[src/rtl/truth_table_extractor_pkg.sv]
// Shared types and helpers for the truth-table extractor: FSM state encoding,
// default parameter values and width helpers.
package tt_extract_pkg;

    localparam int unsigned DEF_N_INPUTS      = 3;
    localparam int unsigned DEF_SETTLE_CYCLES = 4;
    localparam int unsigned DEF_SAMPLES       = 3;
    localparam int unsigned DEF_SYNC_STAGES   = 2;

    typedef enum logic [1:0] {
        IDLE,
        SETTLE,
        SAMPLE,
        DONE
    } state_e;

    function automatic int unsigned rows_of(input int unsigned n_inputs);
        return 32'd1 << n_inputs;
    endfunction

    // Width of a counter that runs 0..count-1; never narrower than one bit.
    function automatic int unsigned cnt_width(input int unsigned count);
        return (count < 2) ? 1 : $clog2(count);
    endfunction

endpackage

[src/rtl/truth_table_extractor_bit_sync.sv]
// Multi-stage synchronizer bringing the characterized block's output into
// the clk domain; all stages reset asynchronously to 0.
module bit_sync #(
    parameter int unsigned SYNC_STAGES = 2
) (
    input  logic clk,
    input  logic rst_n,
    input  logic d,
    output logic q
);

    logic [SYNC_STAGES-1:0] sync_q;
    logic [SYNC_STAGES-1:0] sync_d;

    always_comb begin
        sync_d[0] = d;
        for (int unsigned i = 1; i < SYNC_STAGES; i++) begin
            sync_d[i] = sync_q[i-1];
        end
    end

    always_ff @(posedge clk or negedge rst_n) begin
        if (!rst_n) begin
            sync_q <= '0;
        end else begin
            sync_q <= sync_d;
        end
    end

    assign q = sync_q[SYNC_STAGES-1];

endmodule

[src/rtl/truth_table_extractor.sv]
// Sweeps every input vector of a combinational block, majority-votes its
// settled output per row and assembles the truth-table code (row 0 = MSB).
module truth_table_extractor
    import tt_extract_pkg::*;
#(
    parameter  int unsigned N_INPUTS      = DEF_N_INPUTS,
    parameter  int unsigned SETTLE_CYCLES = DEF_SETTLE_CYCLES,
    parameter  int unsigned SAMPLES       = DEF_SAMPLES,
    parameter  int unsigned SYNC_STAGES   = DEF_SYNC_STAGES,
    localparam int unsigned ROWS          = rows_of(N_INPUTS)
) (
    input  logic                clk,
    input  logic                rst_n,
    input  logic                start,
    input  logic                abort,
    input  logic [ROWS-1:0]     expected_code,
    output logic [N_INPUTS-1:0] dut_in,
    input  logic                dut_out,
    output logic                busy,
    output logic                done,
    output logic [ROWS-1:0]     code,
    output logic                match
);

    localparam int unsigned RW = $clog2(ROWS + 1);
    localparam int unsigned SW = cnt_width(SETTLE_CYCLES);
    localparam int unsigned PW = cnt_width(SAMPLES);
    localparam int unsigned OW = $clog2(SAMPLES + 1);

    if (N_INPUTS < 1) begin : g_bad_inputs
        $error("truth_table_extractor: N_INPUTS must be >= 1");
    end
    if (SYNC_STAGES < 1) begin : g_bad_sync
        $error("truth_table_extractor: SYNC_STAGES must be >= 1");
    end
    if (SETTLE_CYCLES < 1 || SETTLE_CYCLES < SYNC_STAGES) begin : g_bad_settle
        $error("truth_table_extractor: SETTLE_CYCLES must be >= 1 and >= SYNC_STAGES");
    end
    if (SAMPLES < 1 || (SAMPLES % 2) == 0) begin : g_bad_samples
        $error("truth_table_extractor: SAMPLES must be odd and >= 1");
    end

    state_e          state_q,  state_d;
    logic [RW-1:0]   row_q,    row_d;
    logic [SW-1:0]   settle_q, settle_d;
    logic [PW-1:0]   sample_q, sample_d;
    logic [OW-1:0]   ones_q,   ones_d;
    logic [ROWS-1:0] code_q,   code_d;
    logic [ROWS-1:0] exp_q,    exp_d;
    logic            match_q,  match_d;
    logic [OW-1:0]   vote;
    logic            sync_out;

    bit_sync #(
        .SYNC_STAGES(SYNC_STAGES)
    ) u_sync (
        .clk  (clk),
        .rst_n(rst_n),
        .d    (dut_out),
        .q    (sync_out)
    );

    always_comb begin
        state_d  = state_q;
        row_d    = row_q;
        settle_d = settle_q;
        sample_d = sample_q;
        ones_d   = ones_q;
        code_d   = code_q;
        exp_d    = exp_q;
        match_d  = match_q;
        vote     = ones_q + OW'(sync_out);

        if (abort && state_q != IDLE) begin
            // Partial code is kept for debug; only match is withdrawn.
            state_d  = IDLE;
            row_d    = '0;
            settle_d = '0;
            sample_d = '0;
            ones_d   = '0;
            match_d  = 1'b0;
        end else begin
            case (state_q)
                IDLE: begin
                    if (start && !abort) begin
                        exp_d    = expected_code;
                        code_d   = '0;
                        match_d  = 1'b0;
                        row_d    = '0;
                        settle_d = '0;
                        sample_d = '0;
                        ones_d   = '0;
                        state_d  = SETTLE;
                    end
                end
                SETTLE: begin
                    if (settle_q == SW'(SETTLE_CYCLES - 1)) begin
                        settle_d = '0;
                        state_d  = SAMPLE;
                    end else begin
                        settle_d = settle_q + SW'(1);
                    end
                end
                SAMPLE: begin
                    if (sample_q == PW'(SAMPLES - 1)) begin
                        for (int unsigned i = 0; i < ROWS; i++) begin
                            if (row_q == RW'(ROWS - 1 - i)) begin
                                code_d[i] = (vote > OW'(SAMPLES / 2));
                            end
                        end
                        sample_d = '0;
                        ones_d   = '0;
                        if (row_q == RW'(ROWS - 1)) begin
                            match_d = (code_d == exp_q);
                            state_d = DONE;
                        end else begin
                            row_d   = row_q + RW'(1);
                            state_d = SETTLE;
                        end
                    end else begin
                        ones_d   = vote;
                        sample_d = sample_q + PW'(1);
                    end
                end
                DONE: begin
                    row_d   = '0;
                    state_d = IDLE;
                end
                default: begin
                    state_d = IDLE;
                end
            endcase
        end
    end

    always_ff @(posedge clk or negedge rst_n) begin
        if (!rst_n) begin
            state_q  <= IDLE;
            row_q    <= '0;
            settle_q <= '0;
            sample_q <= '0;
            ones_q   <= '0;
            code_q   <= '0;
            exp_q    <= '0;
            match_q  <= 1'b0;
        end else begin
            state_q  <= state_d;
            row_q    <= row_d;
            settle_q <= settle_d;
            sample_q <= sample_d;
            ones_q   <= ones_d;
            code_q   <= code_d;
            exp_q    <= exp_d;
            match_q  <= match_d;
        end
    end

    assign busy   = (state_q == SETTLE) || (state_q == SAMPLE);
    assign done   = (state_q == DONE);
    assign dut_in = busy ? row_q[N_INPUTS-1:0] : '0;
    assign code   = code_q;
    assign match  = match_q;

endmodule

[config.mk]
export PLATFORM = asap7
export DESIGN_NAME = truth_table_extractor
export DESIGN_NICKNAME = d
export VERILOG_FILES = /design/src/rtl/truth_table_extractor_pkg.sv /design/src/rtl/truth_table_extractor_bit_sync.sv /design/src/rtl/truth_table_extractor.sv
export SDC_FILE = /design/constraint.sdc
export NUM_CORES = 1
export LEC_CHECK = 0
export ABC_AREA = 1
export BUFFER_PORTS_ARGS = -buffer_cell BUFx2_ASAP7_75t_R
export CAP_MARGIN = 20
export CORE_MARGIN = 1
export CORE_UTILIZATION = 62
export CORNER = TC
export CTS_CLUSTER_SIZE = 16
export DETAILED_ROUTE_END_ITERATION = 10
export GPL_TIMING_DRIVEN = 0
export PLACE_DENSITY = 0.9
export REMOVE_ABC_BUFFERS = 1
export SLEW_MARGIN = 0
export SYNTH_ARGS = -nofsm -noshare
export SYNTH_HDL_FRONTEND = slang
export SYNTH_SLANG_ARGS = --single-unit
[constraint.sdc]
# times in ps, capacitances in fF
create_clock -name clk -period 740 [get_ports clk]
set_input_delay 185 -clock clk [delete_from_list [all_inputs] [get_ports clk]]
set_output_delay 185 -clock clk [all_outputs]
set_load 0.5 [all_outputs]
Word level (Yosys, flattened, before mapping)
Index checks and enable logic that the tools add are counted.

Register bits: 31. Output and inout bits: 14. Input port bits: 13.

Bitwise gates (word level): 1. Equality and inequality tests: 20. $add $sub $neg: 4. Reductions and logical operators: 18. Magnitude comparators: 1. Multiplexer cells: 62.

Operators with widths (number): 2-to-1 mux 1 bit (36); 2-to-1 mux 2 bit (12); == test 4 x 3 -> 1 bit, second input constant (4); 2-to-1 mux 4 bit (4); 2-to-1 mux 8 bit (2); one-hot mux 8 bit (2 select lines) (1); inequality test 3 bit, second input constant (5); one-hot mux 2 bit (2 select lines) (3); one-hot mux 4 bit (3 select lines) (1); AND reduction 4 bit (3); == test 2 bit, second input constant (4); == test 4 x 2 -> 1 bit, second input constant (2); == test 8 bit (1); one-hot mux 2 bit (4 select lines) (1); AND reduction 3 bit (2); nonzero test 3 bit (2); adder 2 x 1 -> 2 bit, second input constant (2); adder 4 x 1 -> 4 bit, second input constant (1); == test 4 x 1 -> 1 bit, second input constant (1); logical NOT 4 bit (1); inequality test 2 bit, second input constant (2); AND reduction 2 bit (2); nonzero test 2 bit (2); nonzero test 4 bit (1); 10 further kinds (11).

Logic depth before layout (Yosys ltp)
Gate-level depths: netlist of the first run.

Depth after elaboration: 11. Depth in mapped cells: 11. Mapped depth without buffers: 10.

Hierarchy
Synthesis of the first run repeated with hierarchy kept, for this count alone.

Cells, all modules: 238. Area total of the unflattened synthesis: 31.318 µm².

Modules (own cells, without submodules): truth_table_extractor (area an instance 30.370 µm², seq. area each 10.993 µm², times used 1, cells each 233); bit_sync (area an instance 0.948 µm², seq. area each 0.758 µm², times used 1, cells each 5).

Worst setup path after synthesis of the first run
OpenSTA, ideal clock, no wires.

Path kind: input -> register. Start point: input port start. End point: register exp_q[6]. Stages: 6. Required time: 721.2 ps. Library setup time: 18.8 ps. Path buffers: 2. Arrival time: 319.7 ps. Setup slack: 401.5 ps. Path through: INVx1 > OR3x1 > BUFx2 > BUFx2 > NAND2x1 > OA21x2.

Longest elaborated chain between the ends: 2.

Ends and longest elaborated chain: from (decl) (line truth_table_extractor.sv:14) `input logic start,`; logical AND 1 bit (line truth_table_extractor.sv:85) `if (start && !abort) begin`; AND reduction 3 bit (no line); to (signal assigned) (line truth_table_extractor.sv:153) `exp_q <= exp_d;`; to (decl) (line truth_table_extractor.sv:49) `logic [ROWS-1:0] exp_q, exp_d;`.

Every way passes these cells. A chain may end at the register's enable or synchronous reset.

Final worst setup path of the first run
Start point: register state_q[1]. End point: output port dut_in[0].

Longest elaborated chain between the ends: 3.

Ends and longest elaborated chain: from (decl) (line truth_table_extractor.sv:43) `state_e state_q, state_d;`; from (signal assigned) (line truth_table_extractor.sv:147) `state_q <= state_d;`; == test 2 x 1 -> 1 bit / == test 2 bit (equally long branches) (line truth_table_extractor.sv:158) `assign busy = (state_q == SETTLE) || (state_q == SAMPLE);`; logical OR 1 bit * (line truth_table_extractor.sv:158); 2-to-1 mux 3 bit * (line truth_table_extractor.sv:160) `assign dut_in = busy ? row_q[N_INPUTS-1:0] : '0;`; to (decl) (line truth_table_extractor.sv:17) `output logic [N_INPUTS-1:0] dut_in,`.

Every way passes the cells marked *; elsewhere a longest branch is shown, timed or not.

==> metrics.md, run 1 <==
| Metric | Value |
|---|---|
| Status | `finished, final reports clean` |
| H-tree depth | `2` |
| Ant diodes | `0` |
| Tot GR Track Use | `between 8 and 9%` |
| Largest family of logic cells by synthesized area | `simple AND/OR/NAND/NOR gates` |
| Vias/cell | `around 6` |
| Share of cells above drive strength 1 | `approximately 28%` |
| CTS tree | `done` |
| Post-synth cell types | `28` |
| Die Y | `between 8 and 9 um` |
| Width of the die | `8.99 um` |
| Leak | `0.0248 uW` |
| Worst VDD drop | `around 0.00081 V` |
| Switching part of the total | `a little over two fifths` |
| Clock tree buffer depth | `2` |
| Area growth syn-to-layout | `14.5%` |
| YS warnings | `1` |
| Switch Pwr | `around 62 uW` |
| CTS Buf Count | `5` |
| Initial core utilization | `between 60% and 70%` |
| Flops & latches, synth | `31` |
| Number of global-route vias before repair | `about 1900` |
| Clock Latency Late Sink | `50 ps` |
| Max-slew violations | `0` |
| Max-slew headroom | `about half` |
| Adder-cell share of the synthesized area | `0%` |
| Clock slew at reported path FFs | `27 ps` |
| Routability Congestion | `about 0.53` |
| RSZ-0062 raised after global routing | `false` |
| Largest net degree at the start of global routing | `32` |
| Core Region | `between 40 and 50 sq um` |
| Crit path DAT | `around 240 ps` |
| Ports | `27` |
| Max frequency | `roughly 2.4 GHz` |
| First-pass detailed-route iteration total | `4` |
| Root Buffer | `BUFx2` |
| Port Buffers | `26` |
| Power share of the combinational group | `between 40% and 50%` |
| Full die area | `around 80 sq um` |
| Post-Syn Area | `30.3 sq um` |
| Seq/Total Area, Yosys | `38.8%` |
| Compound-Gate Fraction of Synth Area | `~23%` |
| Max Fanout on Critical Path | `4` |
| Fin crit period | `421 ps` |
| Fillers | `263` |
| Startpoint Class | `register` |
| Slew @ Worst Pin | `between 150 and 200 ps` |
| Setup CP Type | `reg2out` |
| R2R setup slack | `445 ps` |
| Post-CTS sizing | `0` |
| Post-DP HPWL | `379 um` |
| Post-CTS setup buffers | `0` |
| Site Rows | `25` |
| CTS sink cnt | `31` |
| Nets | `~300` |
| Crit end category | `output port` |
| Post-synthesis simple-gate area fraction | `27.5%` |
| Hold-fix buffers at CTS | `0` |
| Avg Synthesized Cell Area | `about 0.13 sq um` |
| Via count | `a little over 2000` |
| DRT iter0 DRCs | `25` |
| Antenna violation net count after detailed routing | `0` |
| First-pass GRT wire length | `around 850 um` |
| HP Class | `reg2reg` |
| WL/cell | `1.48 um` |
| Clock Skews | `~4.5 ps` |
| Final WL | `496 um` |
| Final Hold Vio Count | `0` |
| Post-synthesis xor/xnor area fraction | `about 1.1%` |
| Power Total | `143 uW` |
| Setup TNS | `0 ps` |
| Count of final setup violators | `0` |
| Max Cap Viol | `0` |
| Period utilization | `56.9%` |
| Req. time, crit path | `roughly 560 ps` |
| PwrDens | `approximately 4000 nW/um^2` |
| Reg power frac | `a little over two fifths` |
| P_int | `about 80 uW` |
| # DRC | `0` |
| GRT Residual Overflow | `0` |
| Gate Count Post-Synth | `229` |
| Clock power share | `about 16%` |
-- power by group through the flow --
| stage | logic, uW | clock network, uW | registers, uW |
|---|---|---|---|
| after floorplan | 51.6 | 0 | 59.5 |
| after global placement | 58.2 | 0 | 60.7 |
| after CTS | 59.2 | 23.6 | 59.8 |
| final | 59.4 | 23.3 | 59.8 |
| after global routing | 62.4 | 25.0 | 60.6 |
| after detailed placement | 58.9 | 0 | 60.9 |
-- area by class of cell --
cell class	count	area, sq um	share of cell area [%]
repair buffers	26	1.90	5.46
clock buffers	6	0.437	1.26
inverters	47	2.23	6.43
flip-flops and latches	31	11.8	33.9
well taps	50	1.46	4.20
multi-input cells	144	15.6	44.9
tie cells	31	1.36	3.91
-- registers in the layout, summed over array words and instances (netlist names) --
| name | count |
|---|---|
| match | 1 |
| state_q | 2 |
| u_sync.sync_q | 2 |
| settle_q | 2 |
| ones_q | 2 |
| sample_q | 2 |
| row_q | 4 |
| exp_q | 8 |
| code | 8 |
-- final timing paths --
check / start / end / cells past startpoint
max: state_q[1] / dut_in[0] / 5
min: u_sync.sync_q[0] / u_sync.sync_q[1] / 1
max reg2reg: state_q[0] / code[7] / 4
min reg2reg: u_sync.sync_q[0] / u_sync.sync_q[1] / 1
max in group asynchronous: rst_n / state_q[1] / 1
min in group asynchronous: rst_n / exp_q[5] / 1
-- per-layer routing --
metal,vias up,routed length (um),track usage [%]
M7,-,0,0
M6,0,0,0
M5,0,15,3.02
M4,16,59,3.52
M3,108,246,16.9
M2,1107,175,18.0
M1,808,-,-
-- metrics by stage --
stage                     instances  instance area, sq um  utilization [%]  hold WS, ps  worst slack (ps)
final                           335                  34.7             74.4         46.0               319
after global routing            335                  34.7             74.4         48.0               309
after CTS                       335                  34.7             74.4         45.9               317
after detailed placement        329                  34.3             73.4         47.2               339
after global placement          329                  34.3             73.4         46.8               341
after floorplan                 253                  30.9                -         46.6               392
-- cells in the mapped netlist --
cell type,number,area share [%]
XOR2x2,2,1.1
AO32x1,10,3.8
AND2x4,2,0.96
AO21x1,10,2.9
BUFx2,4,0.96
NOR3x2,1,0.96
AOI22x1,2,0.96
INVx4,1,0.29
OA21x2,12,4.0
INVx5,1,0.34
DFFASRHQNx1,31,39
AOI21x1,12,4.6
NOR2x2,7,3.4
OR3x1,2,0.58
TIEHIx1,1,0.14
NOR2x1,15,4.3
AND3x1,4,1.2
BUFx6f,1,0.48
INVx2,5,0.96
OAI21x1,15,5.8
INVx1,40,5.8
NAND2x1,30,8.7
BUFx12f,1,0.87
AO21x2,2,0.67
NAND2x2,7,3.4
NAND3x1,3,1.6
NOR3x1,1,0.53
AND2x2,7,2.0
-- cell families (layout without fill, tap and decap cells) --
logic type | after synthesis | count (layout)
flops | 31 | 31
buf+inv | 53 | 79
xor+xnor | 2 | 2
compound gates | 63 | 63
simple gates | 79 | 79
other cells | 1 | 31
-- critical path, cell delays in order (launching register included) --
cell         delay (ps)
DFFASRHQNx1          81
INVx2                15
NAND2x1              21
AND2x2               32
NOR2x1               12
BUFx2                25
-- layout by cell type, fill, tap and decap left out, types with 2 or more instances in the layout --
master,n
AOI21x1,12
INVx2,5
AND3x1,4
NAND2x2,7
XOR2x2,2
OAI21x1,15
DFFASRHQNx1,31
AO21x2,2
NAND3x1,3
AO32x1,10
NAND2x1,30
NOR2x2,7
AND2x4,2
AO21x1,10
OR3x1,2
NOR2x1,15
TIEHIx1,31
INVx1,40
AND2x2,7
OA21x2,12
BUFx2,32
AOI22x1,2
Note: power is estimated with default switching activity, not from simulation.
==> run 2, diff against run 1 <==
--- a/config.mk
+++ b/config.mk
@@ -9,12 +9,12 @@
 export BUFFER_PORTS_ARGS = -buffer_cell BUFx2_ASAP7_75t_R
 export CAP_MARGIN = 20
 export CORE_MARGIN = 1
-export CORE_UTILIZATION = 62
+export CORE_UTILIZATION = 59
 export CORNER = TC
 export CTS_CLUSTER_SIZE = 16
 export DETAILED_ROUTE_END_ITERATION = 10
 export GPL_TIMING_DRIVEN = 0
-export PLACE_DENSITY = 0.9
+export PLACE_DENSITY = 0.87
 export REMOVE_ABC_BUFFERS = 1
 export SLEW_MARGIN = 0
 export SYNTH_ARGS = -nofsm -noshare
==> constraint.sdc (replaced) <==
# times in ps, capacitances in fF
create_clock -name clk -period 440 [get_ports clk]
set_input_delay 110 -clock clk [delete_from_list [all_inputs] [get_ports clk]]
set_output_delay 110 -clock clk [all_outputs]
set_load 0.5 [all_outputs]
==> metrics.md, run 2 (synthesis gave the netlist of run 1 again) <==
| Metric | Value |
|---|---|
| Status | `finished, final reports clean (unchanged)` |
| Place WS | `114 ps (was 339 ps)` |
| HP Class | `reg2reg (unchanged)` |
| Post-DP HPWL | `394 um (was 379 um)` |
| Setup TNS | `0 ps (unchanged)` |
| Site Rows | `26 (was 25)` |
| Area growth syn-to-layout | `14.7% (was 14.5%)` |
| Reg power frac | `42.1% (was 42.0%)` |
| Initial core utilization | `60.5% (was 64.9%)` |
| # DRC | `0 (unchanged)` |
| Ant diodes | `0 (unchanged)` |
| Full die area | `84.0 sq um (was 80.8 sq um)` |
| H-tree depth | `2 (unchanged)` |
| Switch Pwr | `104 uW (was 62.5 uW)` |
| CTS sink cnt | `31 (unchanged)` |
| Crit path DAT | `233 ps (was 236 ps)` |
| Hold WS | `46.8 ps (was 46.0 ps)` |
| Clock tree buffer depth | `2 (unchanged)` |
| PwrDens | `6880 nW/um^2 (was 4110 nW/um^2)` |
| GRT Residual Overflow | `0 (unchanged)` |
| Crit end category | `output port (unchanged)` |
| Clock Skews | `3.42 ps (was 4.55 ps)` |
| Via count | `2036 (was 2039)` |
| Post-CTS setup buffers | `0 (unchanged)` |
| Fin crit period | `roughly 340 ps` |
| Tot GR Track Use | `7.75% (was 8.49%)` |
| First-pass GRT wire length | `852 um (was 845 um)` |
| Final WS setup | `96.7 ps (was 319 ps)` |
| Setup CP Type | `reg2out (unchanged)` |
| Clock power share | `16.3% (was 16.4%)` |
| Root Buffer | `BUFx2 (unchanged)` |
| Max Fanout on Critical Path | `5 (was 4)` |
| Die Y | `9.17 um (was 8.99 um)` |
| Placed cell areas | `34.3 sq um (about the same)` |
| First-pass detailed-route iteration total | `2 (was 4)` |
| DRT iter0 DRCs | `18 (was 25)` |
| Largest net degree at the start of global routing | `32 (unchanged)` |
| WL/cell | `1.47 um (was 1.48 um)` |
| Period utilization | `between 70% and 80%` |
| Max-slew violations | `0 (unchanged)` |
| Count of final setup violators | `0 (unchanged)` |
| Slew @ Worst Pin | `156 ps (was 157 ps)` |
| CTS tree | `done (unchanged)` |
| Final Hold Vio Count | `0 (unchanged)` |
| Final WL | `494 um (was 496 um)` |
| Power share of the combinational group | `41.7% (was 41.6%)` |
| Layout Cells excl Fill | `337 (was 335)` |
| Worst VDD drop | `0.00180 V (was 0.000815 V)` |
| Share of cells above drive strength 1 | `27.7% (unchanged)` |
| Nets | `299 (unchanged)` |
| Post-CTS sizing | `0 (unchanged)` |
| Hold-fix buffers at CTS | `0 (unchanged)` |
| RSZ-0062 raised after global routing | `false (unchanged)` |
| Port Buffers | `26 (unchanged)` |
| P_int | `135 uW (was 80.0 uW)` |
| Ports | `27 (unchanged)` |
| Commonest non-fill, non-tap cell in the layout | `INVx1 (unchanged)` |
| Antenna violation net count after detailed routing | `0 (unchanged)` |
| Design area | `34.8 sq um (was 34.7 sq um)` |
| Switching part of the total | `43.7% (was 43.8%)` |
| Clock Latency Late Sink | `48 ps (was 50 ps)` |
| Req. time, crit path | `330 ps (was 555 ps)` |
| Leak | `0.0248 uW (unchanged)` |
| Startpoint Class | `register (unchanged)` |
| Max frequency | `2.91 GHz` |
| Core Region | `50.0 sq um (was 46.7 sq um)` |
| Max Cap Viol | `0 (unchanged)` |
| Width of the die | `9.17 um (was 8.99 um)` |
| Placed cells | `331 (was 329)` |
| Number of global-route vias before repair | `1921 (was 1923)` |
| Max-slew headroom | `51.3% (was 50.8%)` |
| Vias/cell | `6.04 (was 6.09)` |
| CTS Buf Count | `5 (unchanged)` |
| Routability Congestion | `0.511 (was 0.535)` |
| Clock slew at reported path FFs | `27 ps (about the same)` |
| Most frequent cells in the layout | `INVx1 (40), BUFx2 (32), DFFASRHQNx1 (31), TIEHIx1 (31), NAND2x1 (30) (unchanged)` |
-- run 2: cell counts in the layout (fill, tap and decap cells not counted) --
No cell type changed its count.
-- run 2: worst max-delay path: stages (launching register included) --
cell         delay, ps
DFFASRHQNx1         79
INVx1               18
NAND2x1             18
AND2x2              33
NOR2x1              12
BUFx2               25
-- run 2: cell type report --
type                    count  area [sq um]
clock buffers               6         0.437
fillers                   296          15.3
inverters                  47          2.23
multi-input cells         144          15.6
flip-flops and latches     31          11.8
well taps                  52          1.52
tie cells                  31          1.36
repair buffers             26          1.90
-- run 2: stage by stage --
stage | total power, uW | utilization [%]
3_5_place_dp | 202 | 68.6
5_1_grt | 248 | 69.5
3_3_place_gp | 200 | 68.6
6_report | 239 | 69.5
2_1_floorplan | 187 | -
4_1_cts | 240 | 69.5
-- run 2: per-layer routing --
metal  track usage, %  up-vias  wire length, um
M7                  0        -                0
M6                  0        0                0
M5               2.25        0               13
M4               2.44       15               40
M3               15.6      110              246
M2               17.4     1103              192
M1                  -      808                -
-- run 2: final timing paths --
path	startpoint	end	slack (ps)	cells after the start
worst max-delay path	state_q[0]	dut_in[0]	97	5
worst min-delay path	u_sync.sync_q[0]	u_sync.sync_q[1]	47	1
worst max register to register	state_q[0]	code[7]	150	4
worst min register to register	u_sync.sync_q[0]	u_sync.sync_q[1]	47	1
max in group asynchronous	rst_n	code[1]	330	1
min in group asynchronous	rst_n	settle_q[1]	80	1
-- run 2: power by group through the flow --
stage | clock [uW] | sequential [uW] | combinational [uW]
detailed placement | 0 | 102 | 99.5
finish | 38.9 | 101 | 99.6
global route | 41.6 | 102 | 105
global placement | 0 | 102 | 98.1
floorplan | 0 | 100 | 86.9
CTS | 39.7 | 101 | 99.8
==> run 3, diff against run 2 <==
--- a/config.mk
+++ b/config.mk
@@ -9,12 +9,12 @@
 export BUFFER_PORTS_ARGS = -buffer_cell BUFx2_ASAP7_75t_R
 export CAP_MARGIN = 20
 export CORE_MARGIN = 1
-export CORE_UTILIZATION = 59
+export CORE_UTILIZATION = 53
 export CORNER = TC
 export CTS_CLUSTER_SIZE = 16
 export DETAILED_ROUTE_END_ITERATION = 10
 export GPL_TIMING_DRIVEN = 0
-export PLACE_DENSITY = 0.87
+export PLACE_DENSITY = 0.83
 export REMOVE_ABC_BUFFERS = 1
 export SLEW_MARGIN = 0
 export SYNTH_ARGS = -nofsm -noshare
==> constraint.sdc (replaced) <==
# times in ps, capacitances in fF
create_clock -name clk -period 300 [get_ports clk]
set_input_delay 75 -clock clk [delete_from_list [all_inputs] [get_ports clk]]
set_output_delay 75 -clock clk [all_outputs]
set_load 0.5 [all_outputs]
==> metrics.md, run 3 (synthesis gave the netlist of run 1 again) <==
| Metric | Value |
|---|---|
| Max Cap Viol | `0 (unchanged)` |
| Via count | `2069 (was 2036)` |
| Root Buffer | `BUFx2 (unchanged)` |
| Port Buffers | `26 (unchanged)` |
| Area growth syn-to-layout | `17.7% (was 14.7%)` |
| Nets | `304 (was 299)` |
| Core Region | `54.7 sq um (was 50.0 sq um)` |
| Commonest non-fill, non-tap cell in the layout | `INVx1 (unchanged)` |
| Max frequency | `approximately 3.4 GHz` |
| Slew @ Worst Pin | `135 ps (was 156 ps)` |
| Tot GR Track Use | `7.67% (was 7.75%)` |
| Placed cell areas | `34.4 sq um (was 34.3 sq um)` |
| GRT Residual Overflow | `0 (unchanged)` |
| First-pass GRT wire length | `879 um (was 852 um)` |
| Final Hold Vio Count | `0 (unchanged)` |
| DRT iter0 DRCs | `47 (was 18)` |
| Leak | `0.0261 uW (was 0.0248 uW)` |
| Die Y | `9.56 um (was 9.17 um)` |
| Routability Congestion | `0.511 (about the same)` |
| Site Rows | `27 (was 26)` |
| Max-slew violations | `0 (unchanged)` |
| Max-slew headroom | `57.9% (was 51.3%)` |
| Largest net degree at the start of global routing | `32 (unchanged)` |
| CTS tree | `done (unchanged)` |
| Ant diodes | `0 (unchanged)` |
| WL/cell | `1.52 um (was 1.47 um)` |
| Max Fanout on Critical Path | `4 (was 5)` |
| Design area | `35.7 sq um (was 34.8 sq um)` |
| Req. time, crit path | `225 ps (was 330 ps)` |
| Most frequent cells in the layout | `INVx1 (40), BUFx2 (33), DFFASRHQNx1 (31), TIEHIx1 (31), NAND2x1 (30) (was INVx1 (40), BUFx2 (32), DFFASRHQNx1 (31), TIEHIx1 (31), NAND2x1 (30))` |
| Antenna violation net count after detailed routing | `0 (unchanged)` |
| Clock tree buffer depth | `2 (unchanged)` |
| Share of cells above drive strength 1 | `29.8% (was 27.7%)` |
| Fin crit period | `slightly below 300 ps` |
| RSZ-0062 raised after global routing | `true (was false)` |
| Crit end category | `output port (unchanged)` |
| Width of the die | `9.56 um (was 9.17 um)` |
| Crit path DAT | `222 ps (was 233 ps)` |
| Ports | `27 (unchanged)` |
| Fillers | `318 (was 296)` |
| Count of final setup violators | `0 (unchanged)` |
| R2R setup slack | `14 ps (was 150 ps)` |
| Clock Skews | `4.90 ps (was 3.42 ps)` |
| Vias/cell | `5.98 (was 6.04)` |
| First-pass detailed-route iteration total | `3 (was 2)` |
| # DRC | `0 (unchanged)` |
| H-tree depth | `2 (unchanged)` |
| CTS sink cnt | `31 (unchanged)` |
| Full die area | `91.4 sq um (was 84.0 sq um)` |
| Post-DP HPWL | `397 um (was 394 um)` |
| Setup CP Type | `reg2out (unchanged)` |
| Initial core utilization | `55.4% (was 60.5%)` |
| Clock Latency Late Sink | `51 ps (was 48 ps)` |
| Worst VDD drop | `0.00277 V (was 0.00180 V)` |
| Final WL | `526 um (was 494 um)` |
| HP Class | `in2reg (was reg2reg)` |
| Number of global-route vias before repair | `2002 (was 1921)` |
| PwrDens | `10700 nW/um^2 (was 6880 nW/um^2)` |
| CTS Buf Count | `5 (unchanged)` |
| Clock slew at reported path FFs | `28 ps (was 27 ps)` |
| Startpoint Class | `register (unchanged)` |
| Status | `finished, final reports clean (unchanged)` |
| Setup TNS | `0 ps (unchanged)` |
| Period utilization | `99.0%` |
run 3: changes by cell type in the layout (fill, tap and decap cells not counted):
cell / change
AND2x4: +1
BUFx3: +4
OR3x2: +1
BUFx6f: +1
BUFx2: +1
BUFx10: +1
AND2x2: -1
OR3x1: -1
run 3: metal layers:
metal	share of wire (%)	track usage (%)	up-vias	routed length (um)
M1	-	-	820	-
M2	37	16.1	1135	197
M3	51	16.0	98	269
M4	8.0	2.76	16	42
M5	3.0	2.40	0	16
M6	0	0	0	0
M7	0	0	-	0
run 3: area by class of cell:
cell class | instances | area (sq um) | share of cell area, %
Inverter | 47 | 2.23 | 6.26
Multi-Input combinational cell | 144 | 15.6 | 43.9
Sequential cell | 31 | 11.8 | 33.0
Tie cell | 31 | 1.36 | 3.80
Tap cell | 54 | 1.57 | 4.42
Clock buffer | 8 | 0.714 | 2.00
Timing Repair Buffer | 31 | 2.39 | 6.70
run 3: power breakdown:
group | total (uW) | switching, uW | internal [uW]
Sequential | 139 | 24.2 | 114
Clock | 77.2 | 40.0 | 37.3
Combinational | 165 | 94.8 | 70.5
run 3: through the flow:
step                setup WS [ps]  utilization (%)  power [uW]  hold WS (ps)  std cells
floorplan                    29.6                -         274          46.6        253
global placement             9.60             62.8         294          47.0        333
detailed placement           5.61             62.8         296          47.4        333
CTS                          1.34             64.7         377          19.7        344
global route                -7.06             65.2         397          17.3        346
finish                       3.03             65.2         381          21.4        346
run 3: worst max-delay path, cell delays in order (launching register included):
cell         delay (ps)
DFFASRHQNx1          73
INVx2                14
NAND2x1              24
AND2x4               27
NOR2x1               10
BUFx2                25
run 3: worst paths after layout:
check / start / end / depth (start not counted)
worst max-delay path: state_q[1] / dut_in[1] / 5
worst min-delay path: dut_out / u_sync.sync_q[0] / 1
worst max register to register: row_q[1] / match / 9
worst min register to register: u_sync.sync_q[0] / u_sync.sync_q[1] / 1
max in group asynchronous: rst_n / state_q[1] / 1
min in group asynchronous: rst_n / code[5] / 1
run 3: repair_timing:
item                       CTS  global route
pin swaps                    1             0
setup buffers                3             2
setup endpoints to repair    4             4
gates resized for setup      2             0
hold buffers                 0             0
